This design was run with modified .lib files in place of the original ASAP7 PDK's. Gate delays, capacitances and power were changed (see the excerpt below), so these are not the results of the original ASAP7. The PDK's .lef, .gds and wire RC files are unchanged.

### config.mk
export PLATFORM = asap7
export DESIGN_NAME = processor_control_unit_flat
export DESIGN_NICKNAME = d
export VERILOG_FILES = /design/src/rtl/processor_control_unit_if.sv /design/src/rtl/processor_control_unit.sv /design/src/flat_wrapper.sv
export SDC_FILE = /design/constraint.sdc
export NUM_CORES = 1
export LEC_CHECK = 0
export BC_NLDM_LIB_FILES = /design/modified/asap7sc7p5t_AO_RVT_FF_nldm_211120.lib /design/modified/asap7sc7p5t_INVBUF_RVT_FF_nldm_220122.lib /design/modified/asap7sc7p5t_OA_RVT_FF_nldm_211120.lib /design/modified/asap7sc7p5t_SIMPLE_RVT_FF_nldm_211120.lib /design/modified/asap7sc7p5t_SEQ_RVT_FF_nldm_220123.lib
export CORE_UTILIZATION = 35
export CORNER = BC
export CTS_CLUSTER_DIAMETER = 30
export DETAILED_ROUTE_END_ITERATION = 10
export DONT_BUFFER_PORTS = 1
export GPL_TIMING_DRIVEN = 0
export PLACE_DENSITY = 0.62
export SETUP_SLACK_MARGIN = 10.0
export SYNTH_ARGS = -nofsm -noshare
export SYNTH_HDL_FRONTEND = slang
export SYNTH_SLANG_ARGS = --single-unit
### constraint.sdc
# times in ps, capacitances in fF
create_clock -name Clk -period 130 [get_ports Clk]
set_clock_uncertainty 15 [all_clocks]
set_input_delay 6.5 -clock Clk [delete_from_list [all_inputs] [get_ports Clk]]
set_output_delay 6.5 -clock Clk [all_outputs]
set_load 3 [all_outputs]
### src/rtl/processor_control_unit_if.sv
// processor_control_unit_if: step qualifier, instruction word and datapath control bundle
// between the control unit (master) and the datapath/debug logic (slave).
interface processor_control_unit_if #(
    parameter int DADDR_W = 8,
    parameter int RADDR_W = 4
);
    logic               step_en;
    logic [15:0]        IR;
    logic               PC_clr;
    logic               PC_up;
    logic               IR_ld;
    logic [DADDR_W-1:0] D_addr;
    logic               D_wr;
    logic               RF_s;
    logic [RADDR_W-1:0] RF_W_addr;
    logic               RF_W_en;
    logic [RADDR_W-1:0] RF_Ra_addr;
    logic [RADDR_W-1:0] RF_Rb_addr;
    logic [2:0]         ALU_s0;
    logic [3:0]         state;
    logic [3:0]         nextState;

    modport master (
        input  step_en, IR,
        output PC_clr, PC_up, IR_ld, D_addr, D_wr, RF_s, RF_W_addr, RF_W_en,
               RF_Ra_addr, RF_Rb_addr, ALU_s0, state, nextState
    );

    modport slave (
        output step_en, IR,
        input  PC_clr, PC_up, IR_ld, D_addr, D_wr, RF_s, RF_W_addr, RF_W_en,
               RF_Ra_addr, RF_Rb_addr, ALU_s0, state, nextState
    );
endinterface

### src/rtl/processor_control_unit.sv
// processor_control_unit: Moore fetch/decode/execute sequencer for the 16-bit datapath,
// advancing one state per step_en-qualified clock; strobes are gated by step_en.
module processor_control_unit #(
    parameter int DADDR_W = 8,
    parameter int RADDR_W = 4
) (
    input logic                       Clk,
    input logic                       Reset,
    processor_control_unit_if.master  bus
);
    typedef enum logic [3:0] {
        S_INIT   = 4'd0,
        S_FETCH  = 4'd1,
        S_DECODE = 4'd2,
        S_NOOP   = 4'd3,
        S_LOADA  = 4'd4,
        S_LOADB  = 4'd5,
        S_STORE  = 4'd6,
        S_ADD    = 4'd7,
        S_SUB    = 4'd8,
        S_HALT   = 4'd9
    } state_t;

    state_t     state_q, state_d;
    logic [3:0] op;
    logic       en, ld, alu;

    assign op = bus.IR[15:12];
    assign en = bus.step_en;

    always_ff @(posedge Clk or posedge Reset) begin
        if (Reset) state_q <= S_INIT;
        else       state_q <= state_d;
    end

    always_comb begin
        state_d = state_q;
        case (state_q)
            S_INIT:   if (en) state_d = S_FETCH;
            S_FETCH:  if (en) state_d = S_DECODE;
            S_DECODE: if (en) state_d = op == 4'h1 ? S_STORE :
                                        op == 4'h2 ? S_LOADA :
                                        op == 4'h3 ? S_ADD   :
                                        op == 4'h4 ? S_SUB   :
                                        op == 4'h5 ? S_HALT  : S_NOOP;
            S_LOADA:  if (en) state_d = S_LOADB;
            S_LOADB, S_NOOP, S_STORE, S_ADD, S_SUB: if (en) state_d = S_FETCH;
            S_HALT:   state_d = S_HALT;
            // Unreachable encodings recover without waiting for a step
            default:  state_d = S_INIT;
        endcase
    end

    assign ld  = state_q == S_LOADA || state_q == S_LOADB;
    assign alu = state_q == S_ADD || state_q == S_SUB;

    always_comb begin
        bus.PC_clr     = en & (state_q == S_INIT);
        bus.PC_up      = en & (state_q == S_FETCH);
        bus.IR_ld      = en & (state_q == S_FETCH);
        bus.D_wr       = en & (state_q == S_STORE);
        bus.RF_W_en    = en & (state_q == S_LOADB || alu);
        bus.RF_s       = ld;
        bus.D_addr     = ld ? DADDR_W'(bus.IR[11:4]) :
                         state_q == S_STORE ? DADDR_W'(bus.IR[7:0]) : '0;
        bus.RF_W_addr  = (ld || alu) ? RADDR_W'(bus.IR[3:0]) : '0;
        bus.RF_Ra_addr = (alu || state_q == S_STORE) ? RADDR_W'(bus.IR[11:8]) : '0;
        bus.RF_Rb_addr = alu ? RADDR_W'(bus.IR[7:4]) : '0;
        bus.ALU_s0     = state_q == S_ADD ? 3'b001 : state_q == S_SUB ? 3'b010 : 3'b000;
        bus.state      = state_q;
        bus.nextState  = state_d;
    end
endmodule

### src/flat_wrapper.sv
// flat-port wrapper written by rule: the top's interface ports become plain ports
module processor_control_unit_flat 
#(
    parameter int DADDR_W = 8,
    parameter int RADDR_W = 4
)
  (Clk, Reset, bus_step_en, bus_IR, bus_PC_clr, bus_PC_up, bus_IR_ld, bus_D_addr, bus_D_wr, bus_RF_s, bus_RF_W_addr, bus_RF_W_en, bus_RF_Ra_addr, bus_RF_Rb_addr, bus_ALU_s0, bus_state, bus_nextState);
  processor_control_unit_if #(.DADDR_W(DADDR_W), .RADDR_W(RADDR_W)) bus_i ();
  input logic Clk;
  input logic Reset;
  input wire logic [$bits(bus_i.step_en)-1:0] bus_step_en;
  input wire logic [$bits(bus_i.IR)-1:0] bus_IR;
  output wire logic [$bits(bus_i.PC_clr)-1:0] bus_PC_clr;
  output wire logic [$bits(bus_i.PC_up)-1:0] bus_PC_up;
  output wire logic [$bits(bus_i.IR_ld)-1:0] bus_IR_ld;
  output wire logic [$bits(bus_i.D_addr)-1:0] bus_D_addr;
  output wire logic [$bits(bus_i.D_wr)-1:0] bus_D_wr;
  output wire logic [$bits(bus_i.RF_s)-1:0] bus_RF_s;
  output wire logic [$bits(bus_i.RF_W_addr)-1:0] bus_RF_W_addr;
  output wire logic [$bits(bus_i.RF_W_en)-1:0] bus_RF_W_en;
  output wire logic [$bits(bus_i.RF_Ra_addr)-1:0] bus_RF_Ra_addr;
  output wire logic [$bits(bus_i.RF_Rb_addr)-1:0] bus_RF_Rb_addr;
  output wire logic [$bits(bus_i.ALU_s0)-1:0] bus_ALU_s0;
  output wire logic [$bits(bus_i.state)-1:0] bus_state;
  output wire logic [$bits(bus_i.nextState)-1:0] bus_nextState;
  assign bus_i.step_en = bus_step_en;
  assign bus_i.IR = bus_IR;
  assign bus_PC_clr = bus_i.PC_clr;
  assign bus_PC_up = bus_i.PC_up;
  assign bus_IR_ld = bus_i.IR_ld;
  assign bus_D_addr = bus_i.D_addr;
  assign bus_D_wr = bus_i.D_wr;
  assign bus_RF_s = bus_i.RF_s;
  assign bus_RF_W_addr = bus_i.RF_W_addr;
  assign bus_RF_W_en = bus_i.RF_W_en;
  assign bus_RF_Ra_addr = bus_i.RF_Ra_addr;
  assign bus_RF_Rb_addr = bus_i.RF_Rb_addr;
  assign bus_ALU_s0 = bus_i.ALU_s0;
  assign bus_state = bus_i.state;
  assign bus_nextState = bus_i.nextState;
  processor_control_unit #(.DADDR_W(DADDR_W), .RADDR_W(RADDR_W)) u_core (.Clk(Clk), .Reset(Reset), .bus(bus_i));
endmodule
### asap7_excerpts/config.mk
# Some lines of asap7/config.mk
# The design's config.mk overrides what is set with ?=.
export DONT_USE_CELLS          = *x1p*_ASAP7* *xp*_ASAP7*
export DONT_USE_CELLS          += SDF* ICG*
export IO_PLACER_H             ?= M4
export IO_PLACER_V             ?= M5
export MIN_ROUTING_LAYER       ?= M2
export MIN_CLK_ROUTING_LAYER   ?= M4
export MAX_ROUTING_LAYER       ?= M7
### asap7_excerpts/tech.lef
# Some lines of asap7/lef/asap7_tech_1x_201209.lef
LAYER M2
  TYPE ROUTING ;
  DIRECTION HORIZONTAL ;
  WIDTH 0.018 ;
  PITCH 0.045 0.036 ;
END M2
LAYER M3
  TYPE ROUTING ;
  DIRECTION VERTICAL ;
  PITCH 0.036 ;
  WIDTH 0.018 ;
END M3
LAYER M4
  TYPE ROUTING ;
  DIRECTION HORIZONTAL ;
  PITCH 0.048 ;
  WIDTH 0.024 ;
END M4
LAYER M5
  TYPE ROUTING ;
  DIRECTION VERTICAL ;
  PITCH 0.048 ;
  WIDTH 0.024 ;
END M5
LAYER M6
  TYPE ROUTING ;
  DIRECTION HORIZONTAL ;
  PITCH 0.064 ;
  WIDTH 0.032 ;
END M6
LAYER M7
  TYPE ROUTING ;
  DIRECTION VERTICAL ;
  PITCH 0.064 ;
  WIDTH 0.032 ;
  TYPE ROUTING ;
  DIRECTION VERTICAL ;
END M7
# Some lines of asap7/lef/asap7sc7p5t_28_R_1x_220121a.lef
SITE asap7sc7p5t
  CLASS CORE ;
  SIZE 0.054 BY 0.270 ;
END asap7sc7p5t
### asap7_excerpts/setRC.tcl
# Some lines of asap7/setRC.tcl
# Resistance in kohm and capacitance in fF, per um of wire. Final timing uses extracted values instead.
set_layer_rc -layer M2 -resistance 4.62311E-02 -capacitance 1.84542E-01
set_layer_rc -layer M3 -resistance 3.63251E-02 -capacitance 1.53955E-01
set_layer_rc -layer M4 -resistance 2.03083E-02 -capacitance 1.89434E-01
set_layer_rc -layer M5 -resistance 1.93005E-02 -capacitance 1.71593E-01
set_layer_rc -layer M6 -resistance 1.18619E-02 -capacitance 1.76146E-01
set_layer_rc -layer M7 -resistance 1.25311E-02 -capacitance 1.47030E-01
set_wire_rc -signal -resistance 3.23151E-02 -capacitance 1.73323E-01
set_wire_rc -clock -resistance 5.13971E-02 -capacitance 1.44549E-01
### asap7_excerpts/modified/cells.lib
/* modified .lib: these are not the original PDK's values */
/* Excerpt of the modified library that the flow read. Cells: for some kinds of gate, the type with
   the most instances after synthesis of run 1. It also covers part of the worst setup path after
   layout of run 1. Delay tables are given for some arcs of that path, cut to the rows and columns
   near its slews and loads. Further tables are examples, with their first few index points only.
   All files have the units and conditions of the first. Everything else is left out. */
/* /design/modified/asap7sc7p5t_AO_RVT_FF_nldm_211120.lib (modified) */
library (asap7sc7p5t_AO_RVT_FF_nldm_211120) {
  delay_model : table_lookup;
  capacitive_load_unit (1,ff);
  leakage_power_unit : "1pW";
  time_unit : "1ps";
  voltage_unit : "1V";
  nom_voltage : 0.77;
  lu_table_template (delay_template_7x7_x1) {
    variable_1 : input_net_transition;
    variable_2 : total_output_net_capacitance;
  }
  power_lut_template (power_template_7x7_x1) {
    variable_1 : input_transition_time;
    variable_2 : total_output_net_capacitance;
  }
  cell (AO32x1_ASAP7_75t_R) {
    area : 0.11664;
    leakage_power () {
      value : 100.501;
    }
    pin (Y) {
      direction : output;
      function : "(A1 * A2 * A3) + (B1 * B2)";
      timing () {
        related_pin : "A1";
        timing_sense : positive_unate;
        timing_type : combinational;
        cell_rise (delay_template_7x7_x1) {
          index_1 ("5, 10, 20");
          index_2 ("0.72, 1.44, 2.88");
          values ( \
            "8.72194, 10.1139, 12.485", \
            "9.42621, 10.8151, 13.1903", \
            "10.8421, 12.2286, 14.6075" \
          );
        }
      }
      internal_power () {
        related_pin : "B2";
        when : "(!A1 * !A2 * !A3 * B1)";
        rise_power (power_template_7x7_x1) {
          index_1 ("5, 10, 20");
          index_2 ("0.72, 1.44, 2.88");
          values ( \
            "0.173069, 0.179365, 0.18651", \
            "0.168144, 0.174, 0.18109", \
            "0.163327, 0.165461, 0.173521" \
          );
        }
      }
    }
    pin (A1) {
      direction : input;
      capacitance : 0.622645;
    }
    pin (A2) {
      direction : input;
      capacitance : 0.526105;
    }
    pin (A3) {
      direction : input;
      capacitance : 0.579542;
    }
    pin (B1) {
      direction : input;
      capacitance : 0.544218;
    }
    pin (B2) {
      direction : input;
      capacitance : 0.49626;
    }
  }
}
/* /design/modified/asap7sc7p5t_INVBUF_RVT_FF_nldm_220122.lib (modified) */
library (asap7sc7p5t_INVBUF_RVT_FF_nldm_211120) {
  lu_table_template (delay_template_7x7_x1) {
    variable_1 : input_net_transition;
    variable_2 : total_output_net_capacitance;
  }
  cell (BUFx2_ASAP7_75t_R) {
    area : 0.0729;
    leakage_power () {
      value : 92.1973;
    }
    pin (Y) {
      direction : output;
      function : "A";
    }
    pin (A) {
      direction : input;
      capacitance : 0.640517;
    }
  }
  cell (BUFx6f_ASAP7_75t_R) {
    area : 0.1458;
    pin (Y) {
      direction : output;
      function : "A";
      timing () {
        related_pin : "A";
        timing_sense : positive_unate;
        timing_type : combinational;
        cell_rise (delay_template_7x7_x1) {
          index_1 ("5, 10, 20");
          index_2 ("2.88, 5.76, 11.52");
          values ( \
            "10.956, 12.6207, 15.4995", \
            "12.5001, 14.1564, 17.0102", \
            "14.9846, 16.6601, 19.5262" \
          );
        }
      }
    }
    pin (A) {
      direction : input;
      capacitance : 1.47981;
    }
  }
  cell (INVx1_ASAP7_75t_R) {
    area : 0.04374;
    leakage_power () {
      value : 59.6876;
    }
    pin (Y) {
      direction : output;
      function : "!A";
      timing () {
        related_pin : "A";
        timing_sense : negative_unate;
        timing_type : combinational;
        cell_rise (delay_template_7x7_x1) {
          index_1 ("5, 10");
          index_2 ("0.72, 1.44");
          values ( \
            "3.86104, 5.32916", \
            "4.9598, 6.57931" \
          );
        }
      }
    }
    pin (A) {
      direction : input;
      capacitance : 0.60167;
    }
  }
}
/* /design/modified/asap7sc7p5t_OA_RVT_FF_nldm_211120.lib (modified) */
library (asap7sc7p5t_OA_RVT_FF_nldm_211120) {
  lu_table_template (delay_template_7x7_x1) {
    variable_1 : input_net_transition;
    variable_2 : total_output_net_capacitance;
  }
  cell (OA211x2_ASAP7_75t_R) {
    area : 0.11664;
    leakage_power () {
      value : 186.779;
    }
    pin (Y) {
      direction : output;
      function : "(A1 * B * C) + (A2 * B * C)";
      timing () {
        related_pin : "A1";
        timing_sense : positive_unate;
        timing_type : combinational;
        cell_rise (delay_template_7x7_x1) {
          index_1 ("5, 10, 20");
          index_2 ("1.44, 2.88");
          values ( \
            "16.2616, 18.6845", \
            "17.4541, 19.7967", \
            "19.7502, 22.1496" \
          );
        }
      }
    }
    pin (A1) {
      direction : input;
      capacitance : 0.703516;
    }
    pin (A2) {
      direction : input;
      capacitance : 0.741545;
    }
    pin (B) {
      direction : input;
      capacitance : 0.568122;
    }
    pin (C) {
      direction : input;
      capacitance : 0.581439;
    }
  }
}
/* /design/modified/asap7sc7p5t_SIMPLE_RVT_FF_nldm_211120.lib (modified) */
library (asap7sc7p5t_SIMPLE_RVT_FF_nldm_250407) {
  lu_table_template (delay_template_7x7) {
    variable_1 : input_net_transition;
    variable_2 : total_output_net_capacitance;
  }
  power_lut_template (power_template_7x7) {
    variable_1 : input_transition_time;
    variable_2 : total_output_net_capacitance;
  }
  cell (AND2x4_ASAP7_75t_R) {
    area : 0.1458;
    cell_leakage_power : 354.599;
    leakage_power () {
      value : 354.599;
    }
    pin (Y) {
      direction : output;
      function : "(A * B)";
      timing () {
        related_pin : "B";
        timing_sense : positive_unate;
        timing_type : combinational;
        cell_rise (delay_template_7x7) {
          index_1 ("5, 10, 20");
          index_2 ("2.88, 5.76");
          values ( \
            "7.72706, 9.09986", \
            "8.52847, 9.89912", \
            "9.94647, 11.3252" \
          );
        }
      }
      internal_power () {
        related_pin : "B";
        rise_power (power_template_7x7) {
          index_1 ("5, 10, 20");
          index_2 ("2.88, 5.76, 11.52");
          values ( \
            "0.85413, 0.882951, 0.911418", \
            "0.841518, 0.869091, 0.898628", \
            "0.82688, 0.845907, 0.869707" \
          );
        }
      }
    }
    pin (A) {
      direction : input;
      capacitance : 1.09444;
    }
    pin (B) {
      direction : input;
      capacitance : 1.05468;
    }
  }
  cell (AND3x1_ASAP7_75t_R) {
    area : 0.08748;
    pin (Y) {
      direction : output;
      function : "(A * B * C)";
      timing () {
        related_pin : "C";
        timing_sense : positive_unate;
        timing_type : combinational;
        cell_rise (delay_template_7x7) {
          index_1 ("5, 10");
          index_2 ("0.72, 1.44, 2.88, 5.76");
          values ( \
            "9.42392, 10.8567, 13.3053, 17.7049", \
            "9.7922, 11.2224, 13.6724, 18.0678" \
          );
        }
      }
    }
    pin (A) {
      direction : input;
      capacitance : 0.633722;
    }
    pin (B) {
      direction : input;
      capacitance : 0.594074;
    }
    pin (C) {
      direction : input;
      capacitance : 0.626054;
    }
  }
  cell (NAND2x1_ASAP7_75t_R) {
    area : 0.08748;
    cell_leakage_power : 77.4042;
    leakage_power () {
      value : 77.4042;
    }
    pin (Y) {
      direction : output;
      function : "(!A) + (!B)";
      timing () {
        related_pin : "A";
        timing_sense : negative_unate;
        timing_type : combinational;
        cell_rise (delay_template_7x7) {
          index_1 ("5, 10, 20");
          index_2 ("0.72, 1.44, 2.88");
          values ( \
            "6.20395, 7.80576, 10.9194", \
            "7.51518, 9.12656, 12.2614", \
            "9.83544, 11.7527, 15.0112" \
          );
        }
      }
    }
    pin (A) {
      direction : input;
      capacitance : 1.03582;
    }
    pin (B) {
      direction : input;
      capacitance : 1.03733;
    }
  }
  cell (NOR2x1_ASAP7_75t_R) {
    area : 0.08748;
    cell_leakage_power : 80.2776;
    leakage_power () {
      value : 80.2776;
    }
    pin (Y) {
      direction : output;
      function : "(!A * !B)";
      timing () {
        related_pin : "A";
        timing_sense : negative_unate;
        timing_type : combinational;
        cell_rise (delay_template_7x7) {
          index_1 ("5, 10");
          index_2 ("0.72, 1.44");
          values ( \
            "4.87375, 6.23068", \
            "5.74918, 7.14942" \
          );
        }
      }
    }
    pin (A) {
      direction : input;
      capacitance : 1.22017;
    }
    pin (B) {
      direction : input;
      capacitance : 1.23669;
    }
  }
  cell (OR2x6_ASAP7_75t_R) {
    area : 0.17496;
    cell_leakage_power : 384.07;
    leakage_power () {
      value : 384.07;
    }
    pin (Y) {
      direction : output;
      function : "(A) + (B)";
      timing () {
        related_pin : "A";
        timing_sense : positive_unate;
        timing_type : combinational;
        cell_rise (delay_template_7x7) {
          index_1 ("10, 20, 40");
          index_2 ("2.88, 5.76");
          values ( \
            "13.5209, 15.0793", \
            "16.0173, 17.5669", \
            "19.7191, 21.3339" \
          );
        }
      }
    }
    pin (A) {
      direction : input;
      capacitance : 1.13522;
    }
    pin (B) {
      direction : input;
      capacitance : 1.13037;
    }
  }
  cell (TIEHIx1_ASAP7_75t_R) {
    area : 0.04374;
    cell_leakage_power : 1.30592;
    leakage_power () {
      value : 1.30592;
    }
    pin (H) {
      direction : output;
      function : "1";
    }
  }
  cell (XNOR2x2_ASAP7_75t_R) {
    area : 0.16038;
    cell_leakage_power : 143.559;
    leakage_power () {
      value : 143.559;
    }
    pin (Y) {
      direction : output;
      function : "(A * B) + (!A * !B)";
      timing () {
        related_pin : "A";
        timing_sense : non_unate;
        timing_type : combinational;
        cell_rise (delay_template_7x7) {
          index_1 ("5, 10, 20");
          index_2 ("1.44, 2.88");
          values ( \
            "18.2471, 20.2424", \
            "19.2638, 21.2639", \
            "21.0434, 23.0409" \
          );
        }
      }
    }
    pin (A) {
      direction : input;
      capacitance : 1.41773;
    }
    pin (B) {
      direction : input;
      capacitance : 1.32879;
    }
  }
}
/* /design/modified/asap7sc7p5t_SEQ_RVT_FF_nldm_220123.lib (modified) */
library (asap7sc7p5t_SEQ_RVT_FF_nldm_220123) {
  lu_table_template (delay_template_7x7) {
    variable_1 : input_net_transition;
    variable_2 : total_output_net_capacitance;
  }
  power_lut_template (passive_power_template_7x1) {
    variable_1 : input_transition_time;
  }
  cell (DFFASRHQNx1_ASAP7_75t_R) {
    area : 0.37908;
    leakage_power () {
      value : 284.1;
    }
    pin (QN) {
      direction : output;
      function : "IQN";
      timing () {
        related_pin : "CLK";
        timing_sense : non_unate;
        timing_type : rising_edge;
        cell_rise (delay_template_7x7) {
          index_1 ("5, 10, 20");
          index_2 ("1.44, 2.88");
          values ( \
            "30.3569, 34.7291", \
            "31.5007, 35.8751", \
            "33.5319, 37.9058" \
          );
        }
      }
    }
    pin (CLK) {
      direction : input;
      capacitance : 0.452837;
      internal_power () {
        when : "(!D * !RESETN * !SETN * !QN)";
        rise_power (passive_power_template_7x1) {
          index_1 ("5, 10, 20");
          values ( \
            "0.35457, 0.34944, 0.34447" \
          );
        }
      }
    }
    pin (D) {
      direction : input;
      capacitance : 0.561086;
    }
    pin (RESETN) {
      direction : input;
      capacitance : 0.722618;
    }
    pin (SETN) {
      direction : input;
      capacitance : 1.04801;
    }
    ff (IQN,IQNN) {
      clear : "!SETN";
      clocked_on : "CLK";
      next_state : "!D";
      preset : "!RESETN";
    }
  }
}
The following results are with the modified .lib, not the original.
The excerpt's cells in the synthesized netlist of run 1
{ "synth_cell_usage": {"columns": ["cell", "n", "total_area_um2"], "rows": [
  ["AND2x4", 9, 1.312],
  ["AO32x1", 8, 0.933],
  ["AND3x1", 8, 0.700],
  ["INVx1", 6, 0.262],
  ["DFFASRHQNx1", 4, 1.516],
  ["OA211x2", 4, 0.467],
  ["BUFx2", 4, 0.292],
  ["BUFx6f", 3, 0.437],
  ["OR2x6", 2, 0.350],
  ["XNOR2x2", 1, 0.160],
  ["NAND2x1", 1, 0.087],
  ["NOR2x1", 1, 0.087],
  ["TIEHIx1", 1, 0.044],
  ["types not in the excerpt (14)", 32, 2.960],
  ["all cells", 84, 9.608]
]} }

Slew, load and delay along the final worst setup path of run 1
With extracted wires. A load is pins plus wire; the timer also models wire resistance, so a delay can differ from the table's value at that load.
{ "layout_launch": {"path_kind": "register to output", "launch_clk_at_ps": 24.7} }
{ "layout_arcs": {"columns": ["cell", "pins", "edges", "wire_delay_in_ps", "input_transition_ps", "output_load_fF", "arc_delay_ps"], "rows": [
  ["DFFASRHQNx1", "CLK -> QN", "rise -> rise", 0.0, 6.7, 1.76, 31.6],
  ["BUFx6f", "A -> Y", "rise -> rise", 0.2, 15.5, 8.75, 16.5],
  ["AND2x4", "B -> Y", "rise -> rise", 1.0, 13.2, 1.61, 8.4],
  ["AND3x1", "C -> Y", "rise -> rise", 0.1, 3.8, 1.50, 10.8],
  ["BUFx6f", "A -> Y", "rise -> rise", 0.1, 7.5, 7.51, 14.0],
  ["OR2x6", "A -> Y", "rise -> rise", 0.6, 11.1, 4.74, 14.7],
  ["AND2x4", "B -> Y", "rise -> rise", 0.2, 8.1, 3.51, 8.3]
]} }
{ "layout_capture": {"t_arrival_ps": 131.8, "required_ps": 108.5, "path_slack_ps": -23.3} }

The following results are with the modified .lib, not the original.
==> impl_results.md, run 1 <==
* Status: finished with violations
* Failing checks: negative setup slack
* Ranking of synthesized cells by area: DFFASRHQNx1 16%, AND2x4 14%, AO32x1 9.7%
* Top delay family on crit path: simple AND/OR/NAND/NOR gates
* Initial DRC count at 31
* H-tree lvl count at 1
* Post-route ant nets at 0
* Worst Max-Slew Pin Slew at just under 40 ps
* Post-synthesis cell count at 84
* Synth top area share at about 16%
* Nets at roughly 130
* Gr usage total at around 5.9%
* Die Footprint at between 50 and 60 µm²
* DP HPWL at ~200 µm
* Max Cap Viol at 0
* Min-Delay Endpoint: u_core.bus.state[2]
* Crit-path max FO at 9
* PD cells at 36,800 nW/µm²
* Crit path required time at 109 ps
* CTS buffer count at 3
* Synth Register Bits at 4
* Type of element launching the critical path: register
* Clock Tree Buf Depth at 2
* GPL Wtd Cong at 0.508
* Tmin final at between 150 and 200 ps
* M3 Usage GRT at 11.7%
* FF-to-FF path depth at 4
* Endpoints failing hold at 0
* Final setup fails at 28
* DRC Markers at 0
* Share of cells above drive strength 1 at 61.9%
* Highest-delay cell along the critical path: DFFASRHQNx1
* CP Cell Sequence: BUFx6f -> AND2x4 -> AND3x1 -> BUFx6f -> OR2x6 -> AND2x4
* Die height at 7.24 µm
* Peak per-stage delay on the critical path at 32 ps
* Min-delay src: bus_IR[14]
* Critical path capture point type: output port
* Slew Limit Fails at 0
* Drt first pass iters at 4
* Remaining Overflow, GRT at 0
* # fillers at ~160
* Multi-input gate area at around 6.8 µm²
* M4 GRT Util at 3.82%
* First-pass GRT wire length at 399 µm
* Synth area leader: DFFASRHQNx1
* Worst path depth at 6
* Setup ws final at -23.3 ps
* Dpl ws at approximately 1.3 ps
* Worst path buffer plus inverter count at 2
* Total wire length at 262 µm
* Slew HR at 87.8%
* Vias in the first global route at 928
* Hold path cells at 4
* Synth unique cells at 27
* Worst endpoint data arrival time at around 130 ps
* Placed cells at roughly 130
* Reg2reg start: u_core.bus.state[0]
* Pin count of the biggest net entering global routing at 11
* Synth-to-layout area growth at 36.3%
* I/O Buffers at 0
* Cell leakage power at about 14 nW
* Number of flip-flops in the largest register at 4
* Global route hottest layer: M3
* Tightest Hold Check Type: in -> reg
* Via count at ~900
* Worst vdd ir at 10.5 mV
* Clock Tree Root: BUFx2
* Via density at between 6 and 7
* Yosys warns at 1
* CP Class: reg -> out
* Core area at ~27 µm²
* Ys async rst share at 100%
* Num rows at 19
* FMAX at between 6000 and 7000 MHz
* Most common cell in the synthesized netlist: AND2x4
* Die W at 7.24 µm
* Clock Sink Count at 4
* Grt M2 use at 10.9%
* R2R Setup Slk at 2 ps
* Top cells by count, synth: 9 x AND2x4, 8 x AND3x1, 8 x AO32x1
* Io pins at 56
* Synth Area per Inst at 0.114 µm²
* Reg2reg end: u_core.bus.state[1]
* Initial Utilization at a little over a third
* RSZ-0062 raised after global routing: true
* Skew-Pair Late Insertion Delay at around 25 ps
* Main synth FF type: DFFASRHQNx1
* Fin cells at around 140
* Synthesized cell area at between 9 and 10 µm²
* Antenna diodes at 0
* WL per Instance at 1.83 µm
* TritonCTS clock tree: done
* CTS clk-pin slew, worst paths at between 6 and 7 ps
* Seq/Total Area, Yosys at about 16%
* Period utilisation layout at 118%
* FF/Latch Area at roughly 1.5 µm²
## cells by family after synthesis
group | count (synthesis) | share of synthesized area, %
flops | 4 | 15.8
xor+xnor | 1 | 1.67
buf+inv | 20 | 15.6
simple gates | 36 | 41.4
compound gates | 21 | 24.6
other cells | 2 | 0.910
## worst register-to-register path, stage by stage, from the launching register on
cell         delay (ps)
DFFASRHQNx1          44
BUFx6f               20
BUFx6f               13
AND4x1               11
AO221x2              14
## area by class of cell
type / count / area share [%]
clock buffers: 3 / 1.67
inverters: 10 / 4.45
tie cells: 5 / 1.67
plain buffers: 10 / 10.8
multi-input cells: 58 / 52.2
repair buffers: 15 / 9.13
well taps: 38 / 8.46
flip-flops and latches: 4 / 11.6
## power breakdown
part           switching (mW)  internal [mW]
registers              0.0207         0.0624
logic                   0.201          0.157
clock network          0.0179         0.0227
## worst max-delay path by stage
stage                        startpoint               end  slack (ps)
finish              u_core.bus.state[1]  bus_RF_W_addr[3]         -23
global route        u_core.bus.state[1]  bus_RF_W_addr[3]         -26
global placement    u_core.bus.state[0]  bus_RF_W_addr[1]           1
floorplan           u_core.bus.state[0]  bus_RF_W_addr[0]           7
CTS                 u_core.bus.state[1]  bus_RF_W_addr[2]         -22
detailed placement  u_core.bus.state[0]  bus_RF_W_addr[2]           1
## routing by layer
metal | vias to the layer above | wire (µm)
M1 | 336 | -
M2 | 439 | 80
M3 | 93 | 111
M4 | 30 | 44
M5 | 0 | 25
M6 | 0 | 0
M7 | - | 0
## per-stage QoR
step / hold slack (ps) / setup TNS, ps / area, µm² / util [%] / total power, mW
final: 1.16 / -516 / 13.1 / 49.2 / 0.482
after global routing: 1.08 / -613 / 13.1 / 49.2 / 0.501
after CTS: 0.448 / -498 / 13.1 / 49.2 / 0.484
after detailed placement: -13.0 / 0 / 10.9 / 40.9 / 0.377
after global placement: -13.3 / 0 / 10.9 / 40.9 / 0.375
after floorplan: -15.3 / 0 / 9.77 / - / 0.351
## timing repair
action,in CTS,in global routing
hold endpoints to repair,8,0
pin swaps,2,6
setup endpoints to repair,34,36
hold buffers,10,0
gates cloned,2,0
gates resized for setup,19,0
setup buffers,3,0
## layout by cell type (no fill, tap or decap)
cell | netlist | final
AND2x2 | 6 | 6
AND2x4 | 9 | 9
AND3x1 | 8 | 5
AND3x2 | 0 | 2
AND3x4 | 0 | 1
AND4x1 | 2 | 2
AND5x1 | 3 | 2
AND5x2 | 0 | 1
AO21x1 | 3 | 3
AO221x2 | 0 | 1
AO32x1 | 8 | 8
BUFx12f | 0 | 1
BUFx2 | 4 | 16
BUFx3 | 3 | 3
BUFx4f | 0 | 1
BUFx6f | 3 | 7
DFFASRHQNx1 | 4 | 4
INVx1 | 6 | 6
INVx2 | 3 | 1
INVx3 | 1 | 2
INVx6 | 0 | 1
NAND2x1 | 1 | 1
NOR2x1 | 1 | 1
OA211x2 | 4 | 4
OA21x2 | 4 | 4
OA22x2 | 1 | 1
OR2x2 | 1 | 1
OR2x6 | 2 | 2
OR3x1 | 2 | 2
OR4x1 | 1 | 1
TIEHIx1 | 1 | 4
TIELOx1 | 1 | 1
XNOR2x2 | 1 | 1
Note: power is estimated with default switching activity, not from simulation.
==> run 2, diff against run 1 <==
ABC_AREA = 1   (was default)
BUFFER_PORTS_ARGS = -buffer_cell BUFx3_ASAP7_75t_R   (was default)
DONT_BUFFER_PORTS = default   (was 1)
PLACE_DENSITY = 0.79   (was 0.62)
The following results are with the modified .lib, not the original.
==> impl_results.md, run 2 <==
* Status: finished with violations
* Failing checks: negative setup slack
* CP startpoint: u_core.bus.state[1]
* Synth-to-layout area growth at 97.7%
* GPL Wtd Cong at 0.462 (-9.0%)
* WL per Instance at 1.61 µm (-12%)
* Worst Max-Slew Pin Slew at 34.6 ps (-4.44 ps)
* Synth unique cells at 25 (-7.4%)
* CP Cell Sequence: BUFx6f -> AND2x4 -> AND3x1 -> BUFx6f -> NOR2x2 -> INVx4 -> BUFx12f -> OA21x2 -> BUFx6f
* Pin count of the biggest net entering global routing at 11 (unchanged)
* Synth area leader: DFFASRHQNx1
* RSZ-0062 raised after global routing: true
* H-tree lvl count at 1 (unchanged)
* Share of cells above drive strength 1 at 65.2% (+3.3 points)
* Most frequent cells in the layout: 37 x BUFx3, 35 x BUFx6f, 15 x BUFx2
* Top cells by count, synth: 11 x INVx1, 11 x NOR2x1, 10 x AND3x1, 10 x OA21x2, 9 x NAND2x1
* Synth Register Bits at 4 (unchanged)
* Synth top area share at 14.3% (-1.5 points)
* Skew-Pair Late Insertion Delay at 25 ps (about the same)
* First-pass GRT wire length at 581 µm (+46%)
* Ys async rst share at 100% (unchanged)
* Slew HR at 89.2% (+1.4 points)
* Endpoints failing hold at 0 (unchanged)
* Period utilisation layout at 137% (+19 points)
* Top delay family on crit path: buffers and inverters
* Highest-delay cell along the critical path: DFFASRHQNx1
* Crit path required time at 109 ps (about the same)
* Synthesized cell area at 10.6 µm² (+10%)
* Via density at 5.60 (-11%)
* I/O Buffers at 53 (+53)
* Type of element launching the critical path: register
* DRC Markers at 0 (unchanged)
* Drt first pass iters at 3 (-1)
* Most used cell along the critical path: BUFx6f
* Fin cells at 224 (+57%)
* Number of flip-flops in the largest register at 4 (unchanged)
* Vias in the first global route at 1,254 (+35%)
* Die height at 7.50 µm (+3.6%)
* Cell leakage power at 22.6 nW (+59%)
* Gr usage total at 7.70% (+1.8 points)
* # fillers at 134 (-15%)
* Antenna diodes at 0 (unchanged)
* Power Total at 0.877 mW (+82%)
* Num rows at 20 (+1)
* Multi-input gate area at 7.36 µm² (+7.7%)
* Yosys warns at 1 (unchanged)
* Worst vdd ir at 19.7 mV (+88%)
* Io pins at 56 (unchanged)
* Crit-path max FO at 6 (-3)
* Placed cells at 199 (+59%)
* DP HPWL at 257 µm (+26%)
* Post-route ant nets at 0 (unchanged)
* Tightest Hold Check Type: in -> reg
* TritonCTS clock tree: done
* Clock Sink Count at 4 (unchanged)
* FF/Latch Area at 1.52 µm² (unchanged)
* FMAX at 5640 MHz (-14%)
* CTS clk-pin slew, worst paths at 7 ps (about the same)
* Reg2reg start: u_core.bus.state[1]
* Synth Area per Inst at 0.103 µm² (-10%)
* Main synth FF type: DFFASRHQNx1
* DR WL M3 at 187 µm (+68%)
* Die Footprint at 56.2 µm² (+7.3%)
* Clock Tree Root: BUFx2
* M2 WL at 123 µm (+54%)
* M4 wire length at 38 µm (-14%)
* Worst endpoint data arrival time at 156 ps (+24 ps)
* Commonest non-fill, non-tap cell in the layout: BUFx3
* Total wire length at 360 µm (+37%)
* Core area at 29.5 µm² (+11%)
* Nets at 205 (+63%)
* Die W at 7.50 µm (+3.6%)
* CP Class: reg -> out
* Final setup fails at 36 (+29%)
* Setup ws final at -47.5 ps (-24.1 ps)
* Initial DRC count at 7 (-77%)
* Via count at 1,255 (+40%)
* Slew Limit Fails at 0 (unchanged)
* Remaining Overflow, GRT at 0 (unchanged)
* PD cells at 41,900 nW/µm² (+14%)
* Peak per-stage delay on the critical path at 32 ps (about the same)
* Initial Utilization at 35.9% (-0.19 points)
* CTS buffer count at 3 (unchanged)
* Critical path capture point type: output port
* Seq/Total Area, Yosys at 14.3% (-1.5 points)
* Tmin final at 177 ps (+24.1 ps)
* Utilization of the core after routing at 71.0% (+22 points)
* Worst path buffer plus inverter count at 5 (+3)
* Ranking of synthesized cells by area: DFFASRHQNx1 14%, OA21x2 9.6%, NOR2x1 9.1%
* Max Cap Viol at 0 (unchanged)
* Clock Tree Buf Depth at 2 (unchanged)
* Min-delay src: bus_IR[13]
* Post-synthesis cell count at 103 (+23%)
run 2: power by group:
part | leakage [nW] | internal, mW | switching (mW)
Clock | 0.138 | 0.0227 | 0.0179
Sequential | 0.644 | 0.0658 | 0.0113
Combinational | 21.8 | 0.364 | 0.396
run 2: timing repair:
item,in CTS,in global routing
pin swaps,4,10
hold buffers,9,0
gates cloned,1,1
setup buffers,11,1
setup endpoints to repair,38,38
endpoints found under the hold margin,7,0
resized for setup,46,12
run 2: cells by family (layout without fill, tap and decap cells):
family | count (synthesis) | in the layout | share of synthesized area [%]
flip-flops | 4 | 4 | 14.3
AND/OR/NAND/NOR | 41 | 41 | 35.1
AO/OA/AOI/OAI | 30 | 30 | 30.3
other | 2 | 5 | 0.826
buffers and inverters | 26 | 104 | 19.4
run 2: layer usage:
layer	up-vias	global-route usage, %	part of all wire, %
M7	-	0	0
M6	0	0	0
M5	0	1.63	3.1
M4	19	2.25	11
M3	89	17.5	52
M2	648	15.5	34
M1	499	-	-
run 2: worst register-to-register path: cells and delay by family (launching register included):
family / cells / stage delay, ps
buf+inv: 3 / 37
flops: 1 / 32
compound gates: 3 / 22
simple gates: 2 / 17
run 2: through the flow:
step / hold slack [ps] / setup TNS, ps / cell area, µm² / setup slack (ps)
2_1_floorplan: -15.3 / -108 / 10.8 / -10.4
3_3_place_gp: -3.42 / -410 / 16.6 / -22.9
3_5_place_dp: -2.61 / -429 / 16.6 / -23.7
4_1_cts: 0.730 / -1102 / 20.3 / -45.3
5_1_grt: 2.27 / -1301 / 20.9 / -51.9
6_report: 0.722 / -1160 / 20.9 / -47.5
run 2: final timing paths:
path / endpoint / slack, ps / cells after the start
hold reg to reg: u_core.bus.state[2] / 39 / 3
setup reg to reg: u_core.bus.state[2] / -3 / 8
setup / recovery: bus_RF_W_addr[1] / -47 / 9
hold / removal: u_core.bus.state[0] / 0.7 / 6
min in group asynchronous: u_core.bus.state[1] / 3 / 5
max in group asynchronous: u_core.bus.state[0] / 87 / 5
run 2: layout make-up:
type / count / share of cell area (%)
Buffer: 10 / 6.48
Clock buffer: 3 / 1.05
Inverter: 15 / 4.04
Multi-Input combinational cell: 71 / 35.2
Sequential cell: 4 / 7.25
Tap cell: 40 / 5.57
Tie cell: 5 / 1.05
Timing Repair Buffer: 76 / 39.4
